==> src/rtl/velocity_cell_ctrl_pkg.sv <==
// Shared MD cell-memory definitions: default geometry of the velocity cell RAM
// and the state encoding of the velocity scan controller.
package velocity_cell_ctrl_pkg;

    localparam int DEF_DATA_WIDTH   = 96;
    localparam int DEF_ADDR_WIDTH   = 8;
    localparam int DEF_PARTICLE_NUM = 220;
    localparam int DEF_WR_BURST_MAX = 4;

    typedef enum logic [2:0] {
        S_IDLE     = 3'd0,
        S_RD_CNT   = 3'd1,
        S_WAIT_CNT = 3'd2,
        S_SCAN     = 3'd3,
        S_DRAIN    = 3'd4,
        S_DONE     = 3'd5
    } state_t;

    // Word 0 of the cell holds the particle count; never scan past the last slot.
    function automatic int unsigned clamp_count(input int unsigned raw, input int unsigned max_idx);
        return (raw > max_idx) ? max_idx : raw;
    endfunction

endpackage

==> src/rtl/velocity_cell_ctrl_if.sv <==
// Bundle of the scan-control, motion-update write, scan-stream and RAM-side
// signals of the velocity cell controller.
interface velocity_cell_ctrl_if
    import velocity_cell_ctrl_pkg::*;
#(
    parameter int DATA_WIDTH = DEF_DATA_WIDTH,
    parameter int ADDR_WIDTH = DEF_ADDR_WIDTH
) ();

    logic                  start;
    logic                  busy;
    logic                  done;

    // Write port: a word transfers in any cycle where wr_valid & wr_ready are both
    // high; wr_ready is the combinational arbiter grant and may drop while valid.
    logic                  wr_valid;
    logic [ADDR_WIDTH-1:0] wr_addr;
    logic [DATA_WIDTH-1:0] wr_data;
    logic                  wr_ready;

    logic                  out_valid;
    logic [ADDR_WIDTH-1:0] out_addr;
    logic [DATA_WIDTH-1:0] out_data;

    logic [ADDR_WIDTH-1:0] particle_count;
    logic                  wr_err;

    logic [ADDR_WIDTH-1:0] mem_address;
    logic [DATA_WIDTH-1:0] mem_data;
    logic                  mem_rden;
    logic                  mem_wren;
    logic [DATA_WIDTH-1:0] mem_q;

    modport slave (
        input  start, wr_valid, wr_addr, wr_data, mem_q,
        output busy, done, wr_ready, out_valid, out_addr, out_data,
               particle_count, wr_err, mem_address, mem_data, mem_rden, mem_wren
    );

    modport master (
        output start, wr_valid, wr_addr, wr_data, mem_q,
        input  busy, done, wr_ready, out_valid, out_addr, out_data,
               particle_count, wr_err, mem_address, mem_data, mem_rden, mem_wren
    );

endinterface

==> src/rtl/velocity_cell_ctrl.sv <==
// Velocity cell controller: shares one RAM port between motion-update writes and a
// count-then-stream scan of the cell, with a bounded write burst to avoid scan starvation.
module velocity_cell_ctrl
    import velocity_cell_ctrl_pkg::*;
#(
    parameter int DATA_WIDTH   = DEF_DATA_WIDTH,
    parameter int PARTICLE_NUM = DEF_PARTICLE_NUM,
    parameter int ADDR_WIDTH   = DEF_ADDR_WIDTH,
    parameter int WR_BURST_MAX = DEF_WR_BURST_MAX
) (
    input  logic                clk,
    input  logic                rst,
    velocity_cell_ctrl_if.slave bus,
    output state_t              o_dbg_state
);

    localparam int                    BW        = $clog2(WR_BURST_MAX + 1);
    localparam logic [ADDR_WIDTH-1:0] MAX_IDX   = ADDR_WIDTH'(PARTICLE_NUM - 1);
    localparam logic [BW-1:0]         BURST_MAX = BW'(WR_BURST_MAX);

    state_t                r_state;
    state_t                w_next;
    logic [ADDR_WIDTH-1:0] r_ptr;
    logic [ADDR_WIDTH-1:0] r_count;
    logic [ADDR_WIDTH-1:0] r_mem_addr;
    logic [ADDR_WIDTH-1:0] r_out_addr;
    logic                  r_out_valid;
    logic                  r_wr_err;
    logic [BW-1:0]         r_burst;

    logic                  w_scan_need;
    logic                  w_wr_grant;
    logic                  w_scan_grant;
    logic                  w_wr_legal;
    logic                  w_wr_en;
    logic                  w_rd_fire;
    logic                  w_wr_fire;
    logic [ADDR_WIDTH-1:0] w_scan_addr;
    logic [ADDR_WIDTH-1:0] w_count_in;
    logic [ADDR_WIDTH-1:0] w_mem_addr;

    always_comb begin
        w_scan_need  = (r_state == S_RD_CNT) || (r_state == S_SCAN);
        w_wr_grant   = bus.wr_valid && !(w_scan_need && (r_burst == BURST_MAX));
        w_scan_grant = w_scan_need && !w_wr_grant;
        w_wr_legal   = (bus.wr_addr <= MAX_IDX);
        w_wr_en      = w_wr_grant && w_wr_legal;
        w_scan_addr  = (r_state == S_RD_CNT) ? '0 : r_ptr;
        w_count_in   = ADDR_WIDTH'(clamp_count(32'(bus.mem_q[ADDR_WIDTH-1:0]),
                                               32'(PARTICLE_NUM - 1)));
        // Outputs toward the RAM and requester are forced quiet while reset is held.
        w_rd_fire    = rst && w_scan_grant;
        w_wr_fire    = rst && w_wr_en;
        if (w_rd_fire) begin
            w_mem_addr = w_scan_addr;
        end else if (w_wr_fire) begin
            w_mem_addr = bus.wr_addr;
        end else begin
            w_mem_addr = r_mem_addr;
        end
    end

    always_comb begin
        w_next = r_state;
        case (r_state)
            S_IDLE:     if (bus.start) w_next = S_RD_CNT;
            S_RD_CNT:   if (w_scan_grant) w_next = S_WAIT_CNT;
            S_WAIT_CNT: w_next = (w_count_in == '0) ? S_DONE : S_SCAN;
            S_SCAN:     if (w_scan_grant && (r_ptr == r_count)) w_next = S_DRAIN;
            S_DRAIN:    w_next = S_DONE;
            S_DONE:     w_next = S_IDLE;
            default:    w_next = S_IDLE;
        endcase
    end

    always_ff @(posedge clk or negedge rst) begin
        if (!rst) begin
            r_state <= S_IDLE;
        end else begin
            r_state <= w_next;
        end
    end

    always_ff @(posedge clk or negedge rst) begin
        if (!rst) begin
            r_ptr       <= '0;
            r_count     <= '0;
            r_mem_addr  <= '0;
            r_out_addr  <= '0;
            r_out_valid <= 1'b0;
            r_wr_err    <= 1'b0;
            r_burst     <= '0;
        end else begin
            // Only data reads produce stream output; the count read at address 0 does not.
            r_out_valid <= w_scan_grant && (r_state == S_SCAN);
            if (w_scan_grant && (r_state == S_SCAN)) begin
                r_out_addr <= r_ptr;
            end

            if (r_state == S_WAIT_CNT) begin
                r_count <= w_count_in;
                r_ptr   <= ADDR_WIDTH'(1);
            end else if (w_scan_grant && (r_state == S_SCAN)) begin
                r_ptr <= r_ptr + 1'b1;
            end

            if (!w_scan_need || w_scan_grant) begin
                r_burst <= '0;
            end else if (w_wr_grant) begin
                r_burst <= r_burst + 1'b1;
            end

            if (w_wr_grant && !w_wr_legal) begin
                r_wr_err <= 1'b1;
            end

            if (w_scan_grant) begin
                r_mem_addr <= w_scan_addr;
            end else if (w_wr_en) begin
                r_mem_addr <= bus.wr_addr;
            end
        end
    end

    assign bus.busy           = (r_state != S_IDLE);
    assign bus.done           = (r_state == S_DONE);
    assign bus.wr_ready       = rst && w_wr_grant;
    assign bus.out_valid      = r_out_valid;
    assign bus.out_addr       = r_out_addr;
    assign bus.out_data       = bus.mem_q;
    assign bus.particle_count = r_count;
    assign bus.wr_err         = r_wr_err;
    assign bus.mem_address    = w_mem_addr;
    assign bus.mem_data       = bus.wr_data;
    assign bus.mem_rden       = w_rd_fire;
    assign bus.mem_wren       = w_wr_fire;
    assign o_dbg_state        = r_state;

endmodule

==> src/flat_wrapper.sv <==
// flat-port wrapper written by rule: the top's interface ports become plain ports
module velocity_cell_ctrl_flat import velocity_cell_ctrl_pkg::*;
#(
    parameter int DATA_WIDTH   = DEF_DATA_WIDTH,
    parameter int PARTICLE_NUM = DEF_PARTICLE_NUM,
    parameter int ADDR_WIDTH   = DEF_ADDR_WIDTH,
    parameter int WR_BURST_MAX = DEF_WR_BURST_MAX
)
  (clk, rst, o_dbg_state, bus_start, bus_wr_valid, bus_wr_addr, bus_wr_data, bus_mem_q, bus_busy, bus_done, bus_wr_ready, bus_out_valid, bus_out_addr, bus_out_data, bus_particle_count, bus_wr_err, bus_mem_address, bus_mem_data, bus_mem_rden, bus_mem_wren);
  velocity_cell_ctrl_if #(.DATA_WIDTH(DATA_WIDTH), .ADDR_WIDTH(ADDR_WIDTH)) bus_i ();
  input  logic clk;
  input  logic rst;
  output state_t o_dbg_state;
  input wire logic [$bits(bus_i.start)-1:0] bus_start;
  input wire logic [$bits(bus_i.wr_valid)-1:0] bus_wr_valid;
  input wire logic [$bits(bus_i.wr_addr)-1:0] bus_wr_addr;
  input wire logic [$bits(bus_i.wr_data)-1:0] bus_wr_data;
  input wire logic [$bits(bus_i.mem_q)-1:0] bus_mem_q;
  output wire logic [$bits(bus_i.busy)-1:0] bus_busy;
  output wire logic [$bits(bus_i.done)-1:0] bus_done;
  output wire logic [$bits(bus_i.wr_ready)-1:0] bus_wr_ready;
  output wire logic [$bits(bus_i.out_valid)-1:0] bus_out_valid;
  output wire logic [$bits(bus_i.out_addr)-1:0] bus_out_addr;
  output wire logic [$bits(bus_i.out_data)-1:0] bus_out_data;
  output wire logic [$bits(bus_i.particle_count)-1:0] bus_particle_count;
  output wire logic [$bits(bus_i.wr_err)-1:0] bus_wr_err;
  output wire logic [$bits(bus_i.mem_address)-1:0] bus_mem_address;
  output wire logic [$bits(bus_i.mem_data)-1:0] bus_mem_data;
  output wire logic [$bits(bus_i.mem_rden)-1:0] bus_mem_rden;
  output wire logic [$bits(bus_i.mem_wren)-1:0] bus_mem_wren;
  assign bus_i.start = bus_start;
  assign bus_i.wr_valid = bus_wr_valid;
  assign bus_i.wr_addr = bus_wr_addr;
  assign bus_i.wr_data = bus_wr_data;
  assign bus_i.mem_q = bus_mem_q;
  assign bus_busy = bus_i.busy;
  assign bus_done = bus_i.done;
  assign bus_wr_ready = bus_i.wr_ready;
  assign bus_out_valid = bus_i.out_valid;
  assign bus_out_addr = bus_i.out_addr;
  assign bus_out_data = bus_i.out_data;
  assign bus_particle_count = bus_i.particle_count;
  assign bus_wr_err = bus_i.wr_err;
  assign bus_mem_address = bus_i.mem_address;
  assign bus_mem_data = bus_i.mem_data;
  assign bus_mem_rden = bus_i.mem_rden;
  assign bus_mem_wren = bus_i.mem_wren;
  velocity_cell_ctrl #(.DATA_WIDTH(DATA_WIDTH), .PARTICLE_NUM(PARTICLE_NUM), .ADDR_WIDTH(ADDR_WIDTH), .WR_BURST_MAX(WR_BURST_MAX)) u_core (.clk(clk), .rst(rst), .bus(bus_i), .o_dbg_state(o_dbg_state));
endmodule
==> config.mk <==
export PLATFORM = asap7
export DESIGN_NAME = velocity_cell_ctrl_flat
export DESIGN_NICKNAME = d
export VERILOG_FILES = /design/src/rtl/velocity_cell_ctrl_pkg.sv /design/src/rtl/velocity_cell_ctrl_if.sv /design/src/rtl/velocity_cell_ctrl.sv /design/src/flat_wrapper.sv
export SDC_FILE = /design/constraint.sdc
export NUM_CORES = 1
export LEC_CHECK = 0
export BUFFER_PORTS_ARGS = -buffer_cell BUFx4_ASAP7_75t_R
export CELL_PAD_IN_SITES_DETAIL_PLACEMENT = 1
export CELL_PAD_IN_SITES_GLOBAL_PLACEMENT = 1
export CORE_UTILIZATION = 24
export CORNER = BC
export DETAILED_ROUTE_END_ITERATION = 12
export PLACE_DENSITY = 0.82
export REMOVE_ABC_BUFFERS = 1
export SETUP_SLACK_MARGIN = 10.0
export SYNTH_ARGS = -nofsm -noshare
export SYNTH_HDL_FRONTEND = slang
export SYNTH_SLANG_ARGS = --single-unit
==> constraint.sdc <==
# times in ps, capacitances in fF
create_clock -name clk -period 240 [get_ports clk]
set_input_delay 24 -clock clk [delete_from_list [all_inputs] [get_ports clk]]
set_output_delay 24 -clock clk [all_outputs]
set_load 5 [all_outputs]
==> flow_metrics.env, run 1 <==
export IMPL_worst_slack_ps=-8.81
export IMPL_cts_tree="built"
export IMPL_instances_no_fill=489
export IMPL_p_per_area_nw_per_um2=33200
export IMPL_setup_viol=8
export IMPL_startpoint_type="flip-flop"
export IMPL_yosys_area_top_type="DFFASRHQNx1"
export IMPL_slowest_delay_ps=50
export IMPL_finClkSkew_ps=3.14
export IMPL_vias=3669
export IMPL_max_slew_margin=0.774
export IMPL_yosysSeqAreaShare=0.301
export IMPL_syn_avg_cell_area_sq_um=0.111
export IMPL_p_leak_nw=28.4
export IMPL_crit_path_end_kind="output port"
export IMPL_port_buffers=61
export IMPL_drive_gt1_frac=0.475
export IMPL_synth_area_leaders="DFFASRHQNx1 (30%), BUFx2 (30%), OA21x2 (3.9%)"
export IMPL_outcome="complete, but fails checks"
export IMPL_worst_pin_slew_ps=72.4
export IMPL_synth_warnings=1
export IMPL_yosysUniqueCellTypes=33
export IMPL_fmax_ghz=4.02
export IMPL_vdd_drop_max_v=0.00589
export IMPL_cap_violations=0
export IMPL_coreArea_sq_um=206
export IMPL_drv_slew=0
export IMPL_grt_max_degree=51
export IMPL_dieArea_sq_um=272
export IMPL_grt_pass1_wl_um=4810
export IMPL_critPathTopFamily="simple AND/OR/NAND/NOR gates"
export IMPL_finalCriticalPeriod_ps=249
export IMPL_violations="setup timing"
export IMPL_crit_path_top_delay_cell="DFFASRHQNx1"
export IMPL_io_pins=430
export IMPL_synth_area_sq_um=50.3
export IMPL_cp_max_fo=5
export IMPL_clock_sinks=40
export IMPL_die_h_um=16.5
export IMPL_grt_pass1_vias=3226
export IMPL_num_rows=53
export IMPL_ys_seq_elements=40
export IMPL_dp_cells=460
export IMPL_path_clk_slew_ps=19
export IMPL_critPathBufInv=2
export IMPL_gr_total_overflow=0
export IMPL_grt_total_usage=0.182
export IMPL_gp_congestion=0.745
export IMPL_rsz0062_at_grt="true"
export IMPL_netlist_instances=452
export IMPL_path_class="reg -> out"
export IMPL_die_w_um=16.5
export IMPL_worstPathCellList="INVx1, OR5x2, AND4x1, OA21x2, OAI22x1, BUFx6f"
export IMPL_antenna_left=0
export IMPL_floorplan_initialDensity=0.244
export IMPL_clk_latency_ps=43
export IMPL_hold_viol_final=0
export IMPL_area_growth_pct=1.22
export IMPL_place_area_sq_um=46.7
export IMPL_drc=0
export IMPL_synthFlopType="DFFASRHQNx1"
export IMPL_hold_path_class="in -> reg"
export IMPL_cp_required_ps=216
export IMPL_dp_hpwl_um=3860
export IMPL_clockRootBuffer="BUFx4"
export IMPL_diodes=0
export IMPL_synth_top_area_share=0.301
export IMPL_max_clock_path_buffers=2
export IMPL_dr_pass1_iters=4
export IMPL_fin_area_sq_um=51.0
export IMPL_synth_async_reset_ratio=1.00
export IMPL_post_route_period_util=1.04
export IMPL_drt_initial_drc_count=53
export IMPL_routed_wl_um=4220
export IMPL_cp_arrival_ps=225
export IMPL_htreeDepth=2
export IMPL_vias_per_cell=7.50
export IMPL_fin_tns_setup_ps=-59.4
export IMPL_cts_inserted_buffers=5
export IMPL_wire_per_inst_um=8.62
export IMPL_final_nets=586
sequential cells by signal (all words and copies together) (netlist names):
signal,cells
u_core.bus.wr_err,1
u_core.bus.out_valid,1
u_core.bus.out_addr,8
u_core.r_burst,3
u_core.bus.particle_count,8
u_core.r_mem_addr,8
u_core.r_ptr,8
u_core.o_dbg_state,3
cell usage after synthesis, types with 2 or more instances:
cell type	count
BUFx2	205
DFFASRHQNx1	40
INVx1	39
OA21x2	19
AND2x2	14
NAND2x1	14
AND3x1	13
OA22x2	11
AND4x1	9
OAI22x1	9
XNOR2x2	9
AO21x1	8
AOI21x1	8
OA211x2	8
OR2x2	8
OR3x1	7
OAI21x1	5
OR4x1	5
BUFx6f	3
AOI22x1	2
BUFx3	2
NOR2x1	2
OR5x1	2
placed cells by master, fill, tap and decap left out, types with 2 or more instances in the layout:
cell         count
INVx2            2
INVx1           37
OA211x2          8
AND2x4           3
XNOR2x2          9
AOI21x1          8
OAI21x1          5
TIEHIx1         40
AOI22x1          2
AND3x1          11
BUFx6f          16
NOR2x1           2
BUFx2            4
AO21x1           8
AND2x2          11
OA22x2          11
OA21x2          19
OAI22x1          9
OR2x2            8
BUFx3           24
NAND2x1         14
OR5x1            2
OR3x1            7
BUFx4           55
OR4x1            5
AND3x4           2
AND4x1           9
DFFASRHQNx1     40
metrics by stage:
step	util	hold slack [ps]	total power, mW	setup WS, ps
6_report	0.247	1.88	1.69	-8.81
5_1_grt	0.247	0.649	1.74	-12.2
4_1_cts	0.245	1.82	1.67	-5.36
3_5_place_dp	0.227	37.1	1.41	13.6
3_3_place_gp	0.227	37.7	1.40	18.7
2_1_floorplan	-	7.10	1.11	-24.4
layer usage:
metal | GRT usage | up-vias | wire, um
M3 | 0.0900 | 308 | 504
M4 | 0.162 | 336 | 772
M2 | 0.119 | 1701 | 441
M6 | 0.160 | 38 | 384
M5 | 0.518 | 192 | 2010
M7 | 0.0353 | - | 99
M1 | - | 1094 | -
final timing paths:
check	startpoint	endpoint	slack, ps	cells past startpoint
min in group asynchronous	rst	u_core.bus.particle_count[6]	2	2
hold reg to reg	u_core.bus.wr_err	u_core.bus.wr_err	39	1
hold / removal	bus_mem_q[0]	u_core.bus.particle_count[0]	2	2
max in group asynchronous	rst	u_core.r_mem_addr[2]	214	2
setup reg to reg	u_core.o_dbg_state[2]	u_core.r_ptr[7]	13	9
setup / recovery	u_core.r_burst[0]	bus_mem_address[5]	-9	6
worst register-to-register path: stages, from the launching register on:
cell	delay (ps)
DFFASRHQNx1	44
BUFx6f	17
INVx6	7
BUFx3	12
BUFx3	16
OR3x1	30
AO21x1	28
INVx4	19
AND4x1	28
OR2x2	14
cells by family after synthesis:
kind of cell	count (synthesis)	share of synthesized area
AOI/OAI and AO/OA	73	0.175
xor gates and xnor gates	10	0.0319
buffers and inverters	252	0.352
DFF	40	0.301
other	1	0.000869
and+or+nand+nor	76	0.139
power by group:
part	switching (mW)	total, mW	leakage [nW]	internal, mW
combinational	0.540	1.08	23.2	0.535
clock	0.0871	0.173	0.701	0.0855
sequential	0.0747	0.445	4.57	0.371
cell type report:
class | count | area [sq um]
fill | 1030 | 155
multi-input combinational | 161 | 18.4
sequential | 40 | 15.2
timing repair buffer | 93 | 9.75
tap | 106 | 3.09
inverter | 41 | 1.94
tie | 40 | 1.75
clock buffer | 7 | 0.816
clock inverter | 1 | 0.0729
what timing repair did:
item,in CTS,in global routing
setup buffers,13,2
endpoints found under the hold margin,2,0
resized for setup,35,6
cloned,4,0
hold buffers,2,0
endpoints found under the setup margin,11,11
pin swaps,16,5
(Power assumes the default switching activity.)
==> run 2: changes to the inputs <==
--- a/config.mk
+++ b/config.mk
@@ -5,13 +5,15 @@
 export SDC_FILE = /design/constraint.sdc
 export NUM_CORES = 1
 export LEC_CHECK = 0
+export ABC_AREA = 1
 export BUFFER_PORTS_ARGS = -buffer_cell BUFx4_ASAP7_75t_R
+export CAP_MARGIN = 10
 export CELL_PAD_IN_SITES_DETAIL_PLACEMENT = 1
 export CELL_PAD_IN_SITES_GLOBAL_PLACEMENT = 1
-export CORE_UTILIZATION = 24
+export CORE_UTILIZATION = 25
 export CORNER = BC
 export DETAILED_ROUTE_END_ITERATION = 12
-export PLACE_DENSITY = 0.82
+export PLACE_DENSITY = 0.83
 export REMOVE_ABC_BUFFERS = 1
 export SETUP_SLACK_MARGIN = 10.0
 export SYNTH_ARGS = -nofsm -noshare
==> run 2 against run 1 <==
  * The run still ends with setup timing unresolved
  * Die area grew 1.3%
  * Clock power is essentially flat
  * Clock skew shrank 0.33 ps
  * Sequential power decreased by 5.8%
  * Non-clock buffer count shrank 6
  * Via count increased by 1.3%
  * Routed wire length fell by 2.7%
==> flow_metrics.env, run 2 <==
export IMPL_crit_path_end_kind="output port"
export IMPL_clk_latency_ps=43
export IMPL_final_nets=625
export IMPL_synthTopCellsByCount="BUFx2 (198), INVx1 (52), DFFASRHQNx1 (40)"
export IMPL_floorplan_initialDensity=0.256
export IMPL_p_total_mw=1.62
export IMPL_drt_initial_drc_count=130
export IMPL_fin_util=0.256
export IMPL_cts_tree="built"
export IMPL_grt_total_usage=0.175
export IMPL_final_cell_mix="BUFx4 (56), INVx1 (51), DFFASRHQNx1 (40), TIEHIx1 (40), OAI21x1 (35)"
export IMPL_place_area_sq_um=50.1
export IMPL_worst_pin_slew_ps=85.2
export IMPL_synth_warnings=1
export IMPL_gp_congestion=0.695
export IMPL_dr_pass1_iters=4
export IMPL_netlist_instances=491
export IMPL_hold_viol_final=0
export IMPL_path_class="reg -> out"
export IMPL_synthFlopType="DFFASRHQNx1"
export IMPL_power_frac_clock=0.107
export IMPL_multiInputGateArea_sq_um=20.5
export IMPL_diodes=0
export IMPL_die_h_um=16.6
export IMPL_port_buffers=61
export IMPL_seq_power_share=0.259
export IMPL_drv_slew=0
export IMPL_htreeDepth=2
export IMPL_cap_violations=0
export IMPL_startpoint_type="flip-flop"
export IMPL_rrSetupSlack_ps=12
export IMPL_setup_viol=10
export IMPL_p_leak_nw=27.1
export IMPL_io_pins=430
export IMPL_coreArea_sq_um=208
export IMPL_die_w_um=16.6
export IMPL_finalCriticalPeriod_ps=258
export IMPL_yosysMostFrequentCell="BUFx2"
export IMPL_drc=0
export IMPL_internal_power_mw=0.864
export IMPL_outcome="complete, but fails checks"
export IMPL_worst_slack_ps=-18.4
export IMPL_vias_per_cell=7.04
export IMPL_n_fill_cell=1075
export IMPL_clock_sinks=40
export IMPL_max_clock_path_buffers=2
export IMPL_ys_seq_elements=40
export IMPL_dp_hpwl_um=3840
export IMPL_grt_pass1_vias=3346
export IMPL_dp_cells=503
export IMPL_syn_avg_cell_area_sq_um=0.108
export IMPL_yosysSeqAreaShare=0.285
export IMPL_combPwrFrac=0.634
export IMPL_synth_area_sq_um=53.2
export IMPL_seqCellArea_sq_um=15.2
export IMPL_swShare=0.466
export IMPL_vdd_drop_max_v=0.00624
export IMPL_fin_area_sq_um=53.2
export IMPL_dpl_worst_slack_ps=9.93
export IMPL_hold_path_class="in -> reg"
export IMPL_grt_pass1_wl_um=4830
export IMPL_wire_per_inst_um=7.77
export IMPL_p_per_area_nw_per_um2=30400
export IMPL_post_route_period_util=1.08
export IMPL_gr_total_overflow=0
export IMPL_antenna_left=0
export IMPL_area_growth_pct=-0.0282
export IMPL_dieArea_sq_um=275
export IMPL_final_common_cell="BUFx4"
export IMPL_netSwitchingPower_mw=0.754
export IMPL_routed_wl_um=4100
export IMPL_cts_inserted_buffers=5
export IMPL_cp_arrival_ps=234
export IMPL_synth_async_reset_ratio=1.00
export IMPL_synth_area_leaders="DFFASRHQNx1 (28%), BUFx2 (27%), OAI21x1 (7.7%)"
export IMPL_fmax_ghz=3.87
export IMPL_yosys_area_top_type="DFFASRHQNx1"
export IMPL_instances_no_fill=528
export IMPL_cp_max_fo=8
export IMPL_clockRootBuffer="BUFx4"
export IMPL_grt_max_degree=26
export IMPL_cp_required_ps=216
export IMPL_yosysUniqueCellTypes=32
export IMPL_finClkSkew_ps=2.81
export IMPL_violations="setup timing"
export IMPL_drive_gt1_frac=0.301
export IMPL_synth_top_area_share=0.285
export IMPL_path_clk_slew_ps=19
export IMPL_vias=3718
export IMPL_max_slew_margin=0.734
export IMPL_num_rows=53
export IMPL_rsz0062_at_grt="true"
## run 2: cell families (layout without fill, tap and decap cells)
family / count (synthesis) / after routing / synth area share
and+or+nand+nor: 104 / 104 / 0.187
buffers and inverters: 259 / 151 / 0.331
xor gates and xnor gates: 9 / 9 / 0.0271
DFF: 40 / 40 / 0.285
other: 1 / 40 / 0.000822
AOI/OAI and AO/OA: 78 / 78 / 0.169
## run 2: repair_timing
action	CTS	global route
setup buffers	6	7
cloned	2	0
pin swaps	6	4
endpoints found under the setup margin	11	17
resized for setup	25	6
endpoints found under the hold margin	16	0
hold buffers	2	0
## run 2: through the flow
stage                     setup TNS [ps]  hold slack [ps]
final                               -135             1.17
after global routing                -215            0.523
after CTS                           -130            0.991
after detailed placement               0             32.7
after global placement                 0             32.9
after floorplan                    -1009             7.10
## run 2: layout make-up
type,instances,share of cell area
Tie cell,40,0.0329
Sequential cell,40,0.285
Tap cell,106,0.0581
Inverter,56,0.0488
Clock inverter,1,0.00137
Multi-Input combinational cell,191,0.386
Timing Repair Buffer,87,0.173
Clock buffer,7,0.0153
## run 2: routing by layer
layer  track usage  wire length, um
M7          0.0343              101
M6           0.127              312
M5           0.505             1990
M4           0.168              772
M3          0.0844              503
M2           0.111              421
## run 2: power groups by stage
stage	Combinational, mW	Sequential (mW)	Clock, mW
after floorplan	0.686	0.422	0
after global placement	0.947	0.427	0
after detailed placement	0.953	0.429	0
after CTS	1.01	0.419	0.174
after global routing	1.07	0.425	0.180
final	1.02	0.419	0.173
## run 2: final timing paths
kind,start,to,cells past startpoint
setup reg to reg,u_core.o_dbg_state[2],u_core.r_ptr[2],8
hold / removal,bus_wr_addr[5],u_core.r_mem_addr[5],3
setup / recovery,u_core.o_dbg_state[2],bus_mem_address[0],9
min in group asynchronous,rst,u_core.r_burst[2],3
hold reg to reg,u_core.bus.out_addr[5],u_core.bus.out_addr[5],1
max in group asynchronous,rst,u_core.bus.particle_count[2],3
## run 2: critical path, cell delays in order, from the launching register on
cell	delay (ps)
DFFASRHQNx1	54
INVx5	10
NOR2x2	8
NAND2x1	9
OAI21x1	19
NAND2x1	26
BUFx6f	22
OAI21x1	11
OAI21x1	13
BUFx6f	16
==> run 3: changes to the inputs <==
--- a/config.mk
+++ b/config.mk
@@ -15,7 +15,6 @@
 export DETAILED_ROUTE_END_ITERATION = 12
 export PLACE_DENSITY = 0.83
 export REMOVE_ABC_BUFFERS = 1
-export SETUP_SLACK_MARGIN = 10.0
 export SYNTH_ARGS = -nofsm -noshare
 export SYNTH_HDL_FRONTEND = slang
 export SYNTH_SLANG_ARGS = --single-unit
==> constraint.sdc (replaced) <==
# times in ps, capacitances in fF
create_clock -name clk -period 240 [get_ports clk]
set_input_delay 24 -clock clk [delete_from_list [all_inputs] [get_ports clk]]
set_output_delay 24 -clock clk [all_outputs]
set_load 10 [all_outputs]
==> run 3 against run 2 <==
  * The flow still finishes with violations (setup timing)
  * Register-to-register slack barely moved
  * Routed wire length is 0.41% lower
  * Setup slack lost 0.85 ps
  * Clock skew rose by 1.4 ps
  * Combinational power grew 16%
  * Maximum frequency decreased by 0.33%
  * Largest cell class unchanged
  * Clock power fell by 8%
  * Sequential cell count unchanged
  * Sequential power barely moved
  * Cell count down 0.19%
==> flow_metrics.env, run 3 (synthesis results as in run 2) <==
export IMPL_die_h_um=16.6
export IMPL_internal_power_mw=0.838
export IMPL_vias=3666
export IMPL_path_clk_slew_ps=22
export IMPL_path_class="reg -> out"
export IMPL_netSwitchingPower_mw=0.913
export IMPL_hold_viol_final=0
export IMPL_final_cell_mix="BUFx4 (56), INVx1 (51), DFFASRHQNx1 (40), TIEHIx1 (40), OAI21x1 (35)"
export IMPL_max_slew_margin=0.755
export IMPL_wire_per_inst_um=7.75
export IMPL_gp_congestion=0.695
export IMPL_p_per_area_nw_per_um2=33200
export IMPL_holdWs_ps=0.303
export IMPL_dp_cells=508
export IMPL_port_buffers=61
export IMPL_swShare=0.522
export IMPL_gr_total_overflow=0
export IMPL_setup_viol=8
export IMPL_dpl_worst_slack_ps=13.4
export IMPL_worst_slack_ps=-19.2
export IMPL_cap_violations=0
export IMPL_hold_path_class="in -> reg"
export IMPL_cp_max_fo=8
export IMPL_diodes=0
export IMPL_grt_pass1_vias=3330
export IMPL_drc=0
export IMPL_dp_hpwl_um=3850
export IMPL_violations="setup timing"
export IMPL_post_route_period_util=1.08
export IMPL_fmax_ghz=3.86
export IMPL_final_common_cell="BUFx4"
export IMPL_grt_max_degree=18
export IMPL_max_clock_path_buffers=2
export IMPL_cp_required_ps=216
export IMPL_dr_pass1_iters=4
export IMPL_grt_pass1_wl_um=4830
export IMPL_finalCriticalPeriod_ps=259
export IMPL_rsz0062_at_grt="true"
export IMPL_crit_path_end_kind="output port"
export IMPL_io_pins=430
export IMPL_fin_tns_setup_ps=-147
export IMPL_seq_power_share=0.238
export IMPL_area_growth_pct=-0.877
export IMPL_vdd_drop_max_v=0.00610
export IMPL_drt_initial_drc_count=104
export IMPL_routed_wl_um=4090
export IMPL_dieArea_sq_um=275
export IMPL_power_frac_clock=0.091
export IMPL_grt_total_usage=0.174
export IMPL_n_fill_cell=1077
export IMPL_drv_slew=0
export IMPL_multiInputGateArea_sq_um=20.4
export IMPL_clk_latency_ps=45
export IMPL_clock_sinks=40
export IMPL_cts_tree="built"
export IMPL_antenna_left=0
export IMPL_floorplan_initialDensity=0.256
export IMPL_num_rows=53
export IMPL_finClkSkew_ps=4.23
export IMPL_htreeDepth=2
export IMPL_drive_gt1_frac=0.295
export IMPL_cp_arrival_ps=235
export IMPL_final_nets=624
export IMPL_outcome="complete, but fails checks"
export IMPL_combPwrFrac=0.672
export IMPL_worst_pin_slew_ps=78.2
export IMPL_seqCellArea_sq_um=15.2
export IMPL_coreArea_sq_um=208
export IMPL_die_w_um=16.6
export IMPL_instances_no_fill=527
export IMPL_p_leak_nw=26.5
export IMPL_cts_inserted_buffers=5
export IMPL_startpoint_type="flip-flop"
export IMPL_clockRootBuffer="BUFx4"
export IMPL_vias_per_cell=6.96
==> run 3: layer usage <==
metal / routed length, um / GRT usage / share of wire
M2: 437 / 0.111 / 0.11
M3: 468 / 0.0807 / 0.11
M4: 751 / 0.163 / 0.18
M5: 2030 / 0.515 / 0.50
M6: 317 / 0.130 / 0.078
M7: 80 / 0.0269 / 0.020
==> run 3: cell type report <==
type	instances	share of cell area
multi-input cells	191	0.387
flip-flops and latches	40	0.287
repair buffers	86	0.170
well taps	106	0.0586
inverters	56	0.0489
tie cells	40	0.0332
clock buffers	5	0.00967
clock inverters	3	0.00525
==> run 3: power by group through the flow <==
| stage | Sequential [mW] | Clock, mW | Combinational, mW |
|---|---|---|---|
| 2_1_floorplan | 0.422 | 0 | 0.834 |
| 3_3_place_gp | 0.422 | 0 | 1.12 |
| 3_5_place_dp | 0.424 | 0 | 1.12 |
| 4_1_cts | 0.415 | 0.158 | 1.17 |
| 5_1_grt | 0.421 | 0.166 | 1.22 |
| 6_report | 0.416 | 0.159 | 1.18 |
==> run 3: final timing paths <==
kind,startpoint,endpoint,slack [ps],cells past startpoint
setup / recovery,u_core.o_dbg_state[2],bus_mem_address[1],-19,9
hold / removal,bus_wr_addr[3],u_core.r_mem_addr[3],0.3,3
setup reg to reg,u_core.o_dbg_state[2],u_core.r_ptr[0],12,9
hold reg to reg,u_core.bus.out_addr[3],u_core.bus.out_addr[3],39,1
max in group asynchronous,rst,u_core.r_ptr[7],215,3
min in group asynchronous,rst,u_core.r_burst[2],6,3
==> run 3: metrics by stage <==
stage	power, mW	instance area (sq um)	util
floorplan	1.26	39.9	-
global placement	1.54	50.5	0.243
detailed placement	1.54	50.5	0.243
CTS	1.74	52.5	0.253
global route	1.80	52.8	0.254
finish	1.75	52.8	0.254
==> run 3: worst max-delay path, stage by stage, from the launching register on <==
cell	delay (ps)
DFFASRHQNx1	54
INVx5	8
NOR2x2	9
NAND2x1	8
OAI21x1	21
NAND2x1	19
BUFx6f	20
OR3x1	23
OAI21x1	9
BUFx6f	18
==> run 3: repair_timing <==
item	CTS	global route
setup buffers	4	1
cloned	1	0
endpoints found under the hold margin	12	2
pin swaps	3	7
setup endpoints to repair	10	10
hold buffers	3	2
gates resized for setup	23	2
